[config.mk]
export PLATFORM = ihp-sg13g2
export DESIGN_NAME = yuv422_packer
export DESIGN_NICKNAME = d
export VERILOG_FILES = /design/src/rtl/yuv422_packer.sv
export SDC_FILE = /design/constraint.sdc
export NUM_CORES = 1
export LEC_CHECK = 0
export BUFFER_PORTS_ARGS = -buffer_cell sg13g2_buf_2
export CORE_MARGIN = 35
export CORE_UTILIZATION = 42
export DETAILED_ROUTE_END_ITERATION = 12
export PLACE_DENSITY = 0.72
export SYNTH_ARGS = -nofsm -noshare
export SYNTH_HDL_FRONTEND = slang
export SYNTH_SLANG_ARGS = --single-unit
[constraint.sdc]
create_clock -name sys2_clk -period 4.8 [get_ports sys2_clk]
set_input_delay 0.96 -clock sys2_clk [delete_from_list [all_inputs] [get_ports sys2_clk]]
set_output_delay 0.96 -clock sys2_clk [all_outputs]
set_load 0.02 [all_outputs]
[src/rtl/yuv422_packer.sv]
// yuv422_packer: 24-bit 4:4:4 YCbCr to 16-bit 4:2:2 {C,Y} for the ADV7511.
// Two input stages plus output registers give a fixed 3-cycle latency.
module yuv422_packer #(
  parameter int          FILTER      = 1,
  parameter logic [15:0] BLANK_VALUE = 16'h8010
) (
  input  logic        sys2_clk,
  input  logic        sys2_rst,
  input  logic        in_de,
  input  logic        in_hs,
  input  logic        in_vs,
  input  logic [23:0] in_data,
  input  logic        clr,
  output logic        out_de,
  output logic        out_hs,
  output logic        out_vs,
  output logic [15:0] out_data,
  output logic        odd_len
);

  logic        r_s1_de, r_s1_hs, r_s1_vs;
  logic [23:0] r_s1_data;
  logic        r_s2_de, r_s2_hs, r_s2_vs;
  logic [23:0] r_s2_data;
  logic        r_phase;
  logic [7:0]  r_hold_cr;
  logic        r_de, r_hs, r_vs, r_odd;
  logic [15:0] r_data;

  logic [7:0]  w_cb_avg, w_cr_avg;
  logic [7:0]  w_c, w_hold_nxt;
  logic        w_set;
  logic [15:0] w_data;

  assign w_cb_avg = 8'((9'(r_s2_data[15:8])
                      + 9'(r_s1_data[15:8])
                      + 9'd1) >> 1);
  assign w_cr_avg = 8'((9'(r_s2_data[23:16])
                      + 9'(r_s1_data[23:16])
                      + 9'd1) >> 1);

  // Phase 0 pixel emits Cb and latches Cr for its odd partner.
  always_comb begin
    w_c        = r_s2_data[15:8];
    w_hold_nxt = r_hold_cr;
    w_set      = 1'b0;
    if (r_s2_de) begin
      if (r_phase) begin
        w_c = r_hold_cr;
      end else if (r_s1_de) begin
        if (FILTER != 0) begin
          w_c        = w_cb_avg;
          w_hold_nxt = w_cr_avg;
        end else begin
          w_hold_nxt = r_s2_data[23:16];
        end
      end else begin
        w_set = 1'b1;
      end
    end
  end

  assign w_data = r_s2_de ? {w_c, r_s2_data[7:0]} : BLANK_VALUE;

  always_ff @(posedge sys2_clk or posedge sys2_rst) begin
    if (sys2_rst) begin
      r_s1_de   <= 1'b0;
      r_s1_hs   <= 1'b0;
      r_s1_vs   <= 1'b0;
      r_s1_data <= '0;
      r_s2_de   <= 1'b0;
      r_s2_hs   <= 1'b0;
      r_s2_vs   <= 1'b0;
      r_s2_data <= '0;
      r_phase   <= 1'b0;
      r_hold_cr <= '0;
      r_de      <= 1'b0;
      r_hs      <= 1'b0;
      r_vs      <= 1'b0;
      r_data    <= BLANK_VALUE;
      r_odd     <= 1'b0;
    end else begin
      r_s1_de   <= in_de;
      r_s1_hs   <= in_hs;
      r_s1_vs   <= in_vs;
      r_s1_data <= in_data;
      r_s2_de   <= r_s1_de;
      r_s2_hs   <= r_s1_hs;
      r_s2_vs   <= r_s1_vs;
      r_s2_data <= r_s1_data;
      r_phase   <= r_s2_de ? ~r_phase : 1'b0;
      r_hold_cr <= w_hold_nxt;
      r_de      <= r_s2_de;
      r_hs      <= r_s2_hs;
      r_vs      <= r_s2_vs;
      r_data    <= w_data;
      if (w_set)
        r_odd <= 1'b1;
      else if (clr)
        r_odd <= 1'b0;
    end
  end

  assign out_de   = r_de;
  assign out_hs   = r_hs;
  assign out_vs   = r_vs;
  assign out_data = r_data;
  assign odd_len  = r_odd;

endmodule

* After elaboration in Yosys (flattened, before gate mapping)
Cells that the tools add are included.
** Storage, ports and cells
- Register bits after elaboration :: 83
- Output and inout port bits :: 20
- Word-level logic and storage cells :: 31
** Operators by class
- Add/subtract/negate cells :: 4
- Muxes and demuxes :: 9
- Bitwise logic cells :: 1
- Reduce and logical (&&, ||, !) cells :: 2
** Operator list (number)
- adder 8 x 8 -> 9 bit :: 2
- adder 9 x 1 -> 9 bit, second input constant :: 2
- 2-to-1 mux 16 bit :: 1
- 2-to-1 mux 8 bit :: 2
- 2-to-1 mux 1 bit :: 6
- AND reduction 3 bit :: 1
- nonzero test 2 bit :: 1
- inverter 1 bit :: 1

* Depth between registers and ports, before layout
Gate-level depths: netlist of run 1.
- Depth after elaboration :: 5
- Mapped depth :: 7
- Depth with buffers taken out :: 6

* Least setup slack after synthesis of run 1
No wires, ideal clock.
- Path type :: input -> register
- Start point :: input port clr
- End point :: register r_odd (netlist: odd_len)
- Data arrival time :: 1074 ps
- Setup slack :: 3607 ps
- Stages on the path :: 2
- Cells stage by stage :: nor2b_1 -> a21o_1
** On the way
- Word-level cells in the longest chain between the ends :: 1
** RTL lines
- start: declaration :: line 13 : input logic clr,
- nonzero test 2 bit (no source line)
- end signal: assignment :: line 81 : r_odd <= 1'b0;
- end signal: assignment :: line 98 : r_odd <= 1'b1;
- end signal: assignment :: line 100 : r_odd <= 1'b0;
- end: declaration :: line 27 : logic r_de, r_hs, r_vs, r_odd;
Every way passes these cells.
A chain may end at the register's enable or synchronous reset.

==> flow_metrics.tcl, run 1 <==
set metrics [dict create \
    placeableCoreArea_mm2 0.0135 \
    ys_types 28 \
    floorplan.die.width_um 189 \
    net_count_reported_at_finish 386 \
    tightest_slew_margin_relative_to_the_limit 0.906 \
    io_buffer_count 49 \
    yosysTopAreaCell "dfrbpq_1" \
    vdd_drop_max_uv 2460 \
    cts.reportedPaths.clkPinSlew_ns 0.03 \
    clockBufferDepth 2 \
    cp_common_cell "buf_1" \
    number_of_instances_in_the_placed_design 337 \
    synthTopCellsByArea "dfrbpq_1 (68%), o21ai_1 (5.0%), xnor2_1 (3.9%), nor2_1 (2.7%), nand2_1 (2.4%)" \
    fanout_violations 1 \
    grt_setup_unrepaired "false" \
    total_power_divided_by_cell_area_mw_per_mm2 221 \
    post-route-min-period_ns 1.64 \
    grt.total_usage 0.0370 \
    post-cts-setup-buffers 0 \
    synthDominantCellAreaShare 0.682 \
    grt_first_pass_wirelength_um 14800 \
    yosys.area_share.xor_xnor 0.0511 \
    maximum_number_of_pins_on_one_net_before_global_route_repair 17 \
    syn-instance-count 275 \
    cts.root.buffer_cell "buf_4" \
    period_share 0.343 \
    cts-resized-gates 0 \
    starting_density 0.442 \
    overflow 0 \
    detail_route_antenna_nets 0 \
    io_pins 50 \
    synthMostInstantiatedCell "dfrbpq_1" \
    drc_violation_count_after_routing 0 \
    power_leakage_nw 450 \
    synthesis.area_per_instance_um2 21.7 \
    synth_area_mm2 0.00596 \
    dp_worst_setup_slack_ns 2.79 \
    cp.required_ns 4.95 \
    endpoints_failing_hold 0 \
    yosys_warnings 1 \
    setup.worst_path.end_class "asynchronous set/reset pin" \
    clk_latency_ns 0.33 \
    totalPowerFinal_mw 1.53 \
    cp_cell_sequence "buf_2 > inv_1 > buf_1 > buf_1 > buf_1" \
    syn_to_final_growth_pct 16.2 \
    critical_path.max_stage_delay_ns 0.25 \
    antenna_found_initial 0 \
    cts-buffers-inserted 17 \
    synth-seq-cells 83 \
    cts_tree "built" \
    route.vias.total 2226 \
    postSynth.topFlopCell "dfrbpq_1" \
    synth_mux_area_frac 0.0122 \
    slew_viol_final 0 \
    cpMaxStageDelayCell "buf_1" \
    final.setup_skew_ns 0.00308 \
    finalSetupViolCount 0 \
    synth_compound_area_frac 0.116 \
    crit_type "in -> async" \
    violations "fanout limit" \
    die_height_um 189 \
    synth.cells.most_frequent "dfrbpq_1 (83), o21ai_1 (33), nor2_1 (22), nand2_1 (20), xnor2_1 (16)" \
    status "finished, violations left" \
    holdCritPathClass "reg -> reg" \
    synth_comb_area_leader "compound AO/OA/AOI/OAI gates" \
    worst_max_slew_pin_slew_ns 0.235 \
    setup_total_negative_slack_ns 0 \
    vias_per_cell 6.07 \
    yosysSeqAreaShare 0.682 \
    ctsHtreeMaxLevel 4 \
    routed_wirelength_um 9620 \
    well_tap_count 0 \
    wire_per_inst_um 26.2 \
    worst-r2r-cell-count 7 \
    antenna-diode-count 0 \
    final_layout_size_suffix_gt1_frac 0.193 \
    die-area_mm2 0.0358 \
    clock.fmax_ghz 0.608 \
    cts.hold.buffers_added 0 \
    final_critical_path_setup_slack_ns 3.16 \
    synth_simple_gate_area_share 0.113 \
    placement_rows 30 \
    detailed_place_hpwl_um 7430 \
    final_cell_count_no_fill 367 \
    number_of_global_route_vias_before_repair 2248 \
    timing.critical_path.from_type "input port" \
    numClockSinks 83 \
    max_cap_violations 0 \
    final_core_utilization 0.513 \
    syn_nets 305 \
    gp_congestion 0.482 \
    detailedRoute.firstIterationViolations 55 \
    cp.arrival_ns 1.79 \
    crit_path_max_fanout 8 \
    drt_first_pass_iters 4 \
    hold_depth 0 \
]
-- final timing paths --
| path | startpoint | endpoint | slack, ns |
|---|---|---|---|
| setup / recovery | sys2_rst | r_s1_data[10] | 3.16 |
| hold / removal | r_s1_data[0] | r_s2_data[0] | 0.19 |
| setup reg to reg | r_s2_de | r_hold_cr[6] | 3.53 |
| hold reg to reg | r_s1_data[0] | r_s2_data[0] | 0.19 |
| max in group sys2_clk | out_data[15] | out_data[15] | 3.21 |
| min in group asynchronous | sys2_rst | r_s2_data[3] | 0.94 |
-- layer usage --
metal   global-route usage  wire length (um)  up-vias
Metal2              0.0976              5600      997
Metal4                   0               161        0
Metal3              0.0549              3860       48
Metal1                   -                 -     1181
Metal5                   0                 0        -
-- metrics by stage --
| stage | cell area, um^2 | hold WS [ns] |
|---|---|---|
| after global routing | 6930 | 0.190 |
| after CTS | 6930 | 0.192 |
| after detailed placement | 6470 | 0.184 |
| final | 6930 | 0.191 |
| after global placement | 6470 | 0.184 |
| after floorplan | 5960 | 0.184 |
-- placed cells by master (no fill, tap or decap), types with 2 or more instances in the layout --
cell type / count
nand2_1: 20
mux2_1: 4
nor2_1: 22
a21o_1: 9
a221oi_1: 8
dfrbpq_1: 83
a22oi_1: 2
nand3_1: 11
o21ai_1: 33
nor3_1: 6
a21oi_1: 14
buf_1: 19
or2_1: 3
and2_1: 11
xor2_1: 5
xnor2_1: 16
inv_1: 27
buf_2: 49
buf_8: 16
-- cell families (layout without fill, tap and decap cells) --
group,after synthesis,after routing
AO/OA/AOI/OAI,67,67
XOR/XNOR,21,21
buffers and inverters,20,112
flip-flops,83,83
multiplexers,4,4
AND/OR/NAND/NOR,80,80
-- final cells by class --
cell class              count  area (um^2)
fillers                   748         6570
flip-flops and latches     83         4070
multi-input cells         172         1740
repair buffers             68          582
clock buffers              17          392
inverters                  14         76.2
clock inverters            13         70.8
-- power breakdown --
group / total [mW] / internal [mW] / switching, mW
registers: 0.998 / 0.977 / 0.0205
logic: 0.102 / 0.0452 / 0.0562
clock network: 0.436 / 0.259 / 0.176
total: 1.53 / 1.28 / 0.253
-- sequential cells by signal (all words and copies together) (netlist names) --
| name | cells |
|---|---|
| out_de | 1 |
| r_s1_data | 24 |
| r_s2_vs | 1 |
| out_data | 16 |
| odd_len | 1 |
| r_s2_de | 1 |
| r_s1_de | 1 |
| r_s1_vs | 1 |
| r_phase | 1 |
| r_s2_data | 24 |
| r_s1_hs | 1 |
| out_hs | 1 |
| r_s2_hs | 1 |
| r_hold_cr | 8 |
| out_vs | 1 |
-- worst max-delay path, delay by kind of cell --
kind                   cells  cell delay (ns)
buffers and inverters      5             0.84
Note: power is estimated with default switching activity, not from simulation.
==> run 2: changes to the inputs <==
--- a/config.mk
+++ b/config.mk
@@ -5,11 +5,12 @@
 export SDC_FILE = /design/constraint.sdc
 export NUM_CORES = 1
 export LEC_CHECK = 0
+export ABC_AREA = 1
 export BUFFER_PORTS_ARGS = -buffer_cell sg13g2_buf_2
 export CORE_MARGIN = 35
 export CORE_UTILIZATION = 42
 export DETAILED_ROUTE_END_ITERATION = 12
-export PLACE_DENSITY = 0.72
+export PLACE_DENSITY = 0.75
 export SYNTH_ARGS = -nofsm -noshare
 export SYNTH_HDL_FRONTEND = slang
 export SYNTH_SLANG_ARGS = --single-unit
==> constraint.sdc (replaced) <==
create_clock -name sys2_clk -period 1.45 [get_ports sys2_clk]
set_input_delay 0.29 -clock sys2_clk [delete_from_list [all_inputs] [get_ports sys2_clk]]
set_output_delay 0.29 -clock sys2_clk [all_outputs]
set_load 0.02 [all_outputs]
==> run 2 against run 1 <==
The flow still finishes with violations (fanout limit); register-to-register slack got worse by 3.3 ns; hold slack got worse by 0.15 ns; first-iteration DRC count increased by 29%; non-clock buffer count increased by 1; clock power increased to 3.3 times the previous value; core utilization increased by 0.55 points; via count decreased by 23%; die area decreased by 5.5%; combinational power increased to 2.9 times the previous value; clock skew increased by 0.00079 ns; critical path type is now reg -> reg; critical endpoint is now out_data[15]; highest routed layer unchanged.
==> flow_metrics.tcl, run 2 <==
set metrics [dict create \
    status "finished, violations left" \
    violations "fanout limit" \
    floorplan.die.width_um 184 \
    final_cell_count_no_fill 327 \
    grt_setup_unrepaired "false" \
    synthTopCellsByArea "dfrbpq_1 (75%), nand2_1 (5.1%), nand2_2 (4.0%), xor2_1 (3.2%), nor2_1 (2.0%)" \
    detailed_place_hpwl_um 6180 \
    holdCritPathClass "in -> reg" \
    numClockSinks 83 \
    gp_congestion 0.487 \
    die_height_um 184 \
    power_leakage_nw 418 \
    crit_type "reg -> reg" \
    drt_first_pass_iters 4 \
    placement_rows 29 \
    hold_path_startpoint "in_data[16]" \
    cts-resized-gates 0 \
    endpoints_failing_hold 0 \
    fill_cells 674 \
    setup_total_negative_slack_ns 0 \
    detailedRoute.firstIterationViolations 71 \
    synth-seq-cells 83 \
    postSynth.topFlopCell "dfrbpq_1" \
    cts_tree "built" \
    routed_wirelength_um 8030 \
    placeableCoreArea_mm2 0.0125 \
    antenna_found_initial 0 \
    tightest_slew_margin_relative_to_the_limit 0.895 \
    worst-r2r-setup-slack_ns 0.27 \
    max_cap_violations 0 \
    period_share 0.817 \
    detailroute.wirelength.metal4_um 51 \
    maximum_number_of_pins_on_one_net_before_global_route_repair 17 \
    min_delay_worst_endpoint "r_s1_data[16]" \
    finalSetupViolCount 0 \
    detail_route_antenna_nets 0 \
    cts.reportedPaths.clkPinSlew_ns 0.03 \
    overflow 0 \
    layout_commonest_cell "dfrbpq_1" \
    critical_path.reg2reg.endpoint "out_data[15]" \
    drc_violation_count_after_routing 0 \
    cts.hold.buffers_added 0 \
    clock.fmax_ghz 0.844 \
    syn-instance-count 231 \
    slew_viol_final 0 \
    final_layout_size_suffix_gt1_frac 0.303 \
    synthDominantCellAreaShare 0.746 \
    syn_nets 261 \
    ys_types 18 \
    cts.root.buffer_cell "buf_4" \
    synth_area_mm2 0.00545 \
    well_tap_count 0 \
    number_of_global_route_vias_before_repair 1768 \
    yosysTopAreaCell "dfrbpq_1" \
    setup.worst_path.end_class "flip-flop" \
    grt_first_pass_wirelength_um 12000 \
    wire_per_inst_um 24.6 \
    synth.cells.most_frequent "dfrbpq_1 (83), nand2_1 (38), nand2_2 (20), inv_1 (15), nor2_1 (15)" \
    hold_depth 1 \
    vdd_drop_max_uv 13100 \
    cp.arrival_ns 1.40 \
    syn_to_final_growth_pct 18.7 \
    ctsHtreeMaxLevel 4 \
    io_buffer_count 49 \
    yosysSeqAreaShare 0.746 \
    worst-r2r-cell-count 15 \
    net_count_reported_at_finish 346 \
    synthMostInstantiatedCell "dfrbpq_1" \
    antenna-diode-count 0 \
    cts-buffers-inserted 17 \
    starting_density 0.437 \
    crit_path_max_fanout 3 \
    cp.required_ns 1.66 \
    layout_common_cells "dfrbpq_1 (83), buf_2 (54), nand2_1 (38)" \
    route.vias.total 1710 \
    fanout_violations 1 \
    io_pins 50 \
    post-route-min-period_ns 1.18 \
    total_power_divided_by_cell_area_mw_per_mm2 774 \
    timing.critical_path.from_type "flip-flop" \
    final_core_utilization 0.519 \
    vias_per_cell 5.23 \
    die-area_mm2 0.0338 \
    clk_latency_ns 0.33 \
    grt.total_usage 0.0331 \
    post-cts-setup-buffers 0 \
    number_of_instances_in_the_placed_design 297 \
    clockBufferDepth 2 \
    fin_hold_ws_ns 0.0441 \
    detail_route.wirelength.metal2_um 4730 \
    final.setup_skew_ns 0.00387 \
    place_area_mm2 0.00601 \
    yosys_warnings 1 \
    synthesis.area_per_instance_um2 23.6 \
    timing.rr.start "r_s1_data[9]" \
    postLayoutCellArea_mm2 0.00647 \
    detailroute.wirelength.metal3_um 3250 \
    worst_max_slew_pin_slew_ns 0.263 \
]
## run 2: cell count changes in the layout (fill, tap and decap cells not counted), sizes merged, moves of 7 or more
| cell | change |
|---|---|
| nand2 | +37 |
| o21ai | -23 |
| and2 | -11 |
| xnor2 | -10 |
| nand3 | -9 |
| a21o | -8 |
| a221oi | -8 |
| a21oi | -7 |
| nor3 | -7 |
| xor2 | +7 |
## run 2: area by class of cell
| class | instances | area, um^2 | area share |
|---|---|---|---|
| Multi-Input combinational cell | 130 | 1260 | 0.195 |
| Timing Repair Buffer | 69 | 599 | 0.0925 |
| Clock inverter | 13 | 70.8 | 0.0109 |
| Clock buffer | 17 | 392 | 0.0606 |
| Inverter | 15 | 83.5 | 0.0129 |
| Sequential cell | 83 | 4070 | 0.628 |
## run 2: how the worst max path moves through the flow
stage / from / endpoint / slack [ns] / depth (start not counted)
4_1_cts: r_s1_data[17] / r_hold_cr[7] / 0.25 / 16
5_1_grt: r_s1_data[17] / r_hold_cr[7] / 0.12 / 16
2_1_floorplan: sys2_rst / odd_len / 0.23 / 1
3_3_place_gp: r_s1_data[16] / r_hold_cr[7] / 0.29 / 16
6_report: r_s1_data[9] / out_data[15] / 0.27 / 15
3_5_place_dp: sys2_rst / r_s2_data[13] / 0.26 / 5
## run 2: cells by family (layout without fill, tap and decap cells)
logic type | after synthesis | count (layout) | synth area share
AND/OR/NAND/NOR | 86 | 86 | 0.135
flip-flops | 83 | 83 | 0.746
AO/OA/AOI/OAI | 26 | 26 | 0.0479
XOR/XNOR | 18 | 18 | 0.0479
buffers and inverters | 18 | 114 | 0.0226
## run 2: per-layer routing
metal | up-vias | global-route usage | share of wire
Metal1 | 984 | - | -
Metal2 | 715 | 0.0864 | 0.59
Metal3 | 11 | 0.0498 | 0.40
Metal4 | 0 | 0 | 0.0063
Metal5 | - | 0 | 0
## run 2: worst max-delay path, cell delays in order, from the launching register on
cell and delay [ns]:
dfrbpq_1 0.21, nor2_2 0.05, o21ai_1 0.13, nand2_2 0.08
nand2_2 0.05, nand2_2 0.05, nand2_2 0.04, nand2_2 0.05
nand2_2 0.04, nand2_2 0.05, nand2_2 0.04, nand2_2 0.06
nand2_2 0.04, nand2_1 0.05, nand2_1 0.05, a21oi_2 0.05
## run 2: report_power, final
group | internal [mW] | total (mW) | switching [mW]
Combinational | 0.126 | 0.297 | 0.171
Sequential | 3.22 | 3.27 | 0.0516
Clock | 0.858 | 1.44 | 0.579
Total | 4.21 | 5.01 | 0.801
## run 2: per-stage QoR
stage,worst slack [ns],power (mW)
6_report,0.265,5.01
5_1_grt,0.122,5.18
4_1_cts,0.247,5.05
3_5_place_dp,0.261,3.61
3_3_place_gp,0.285,3.59
2_1_floorplan,0.229,3.49
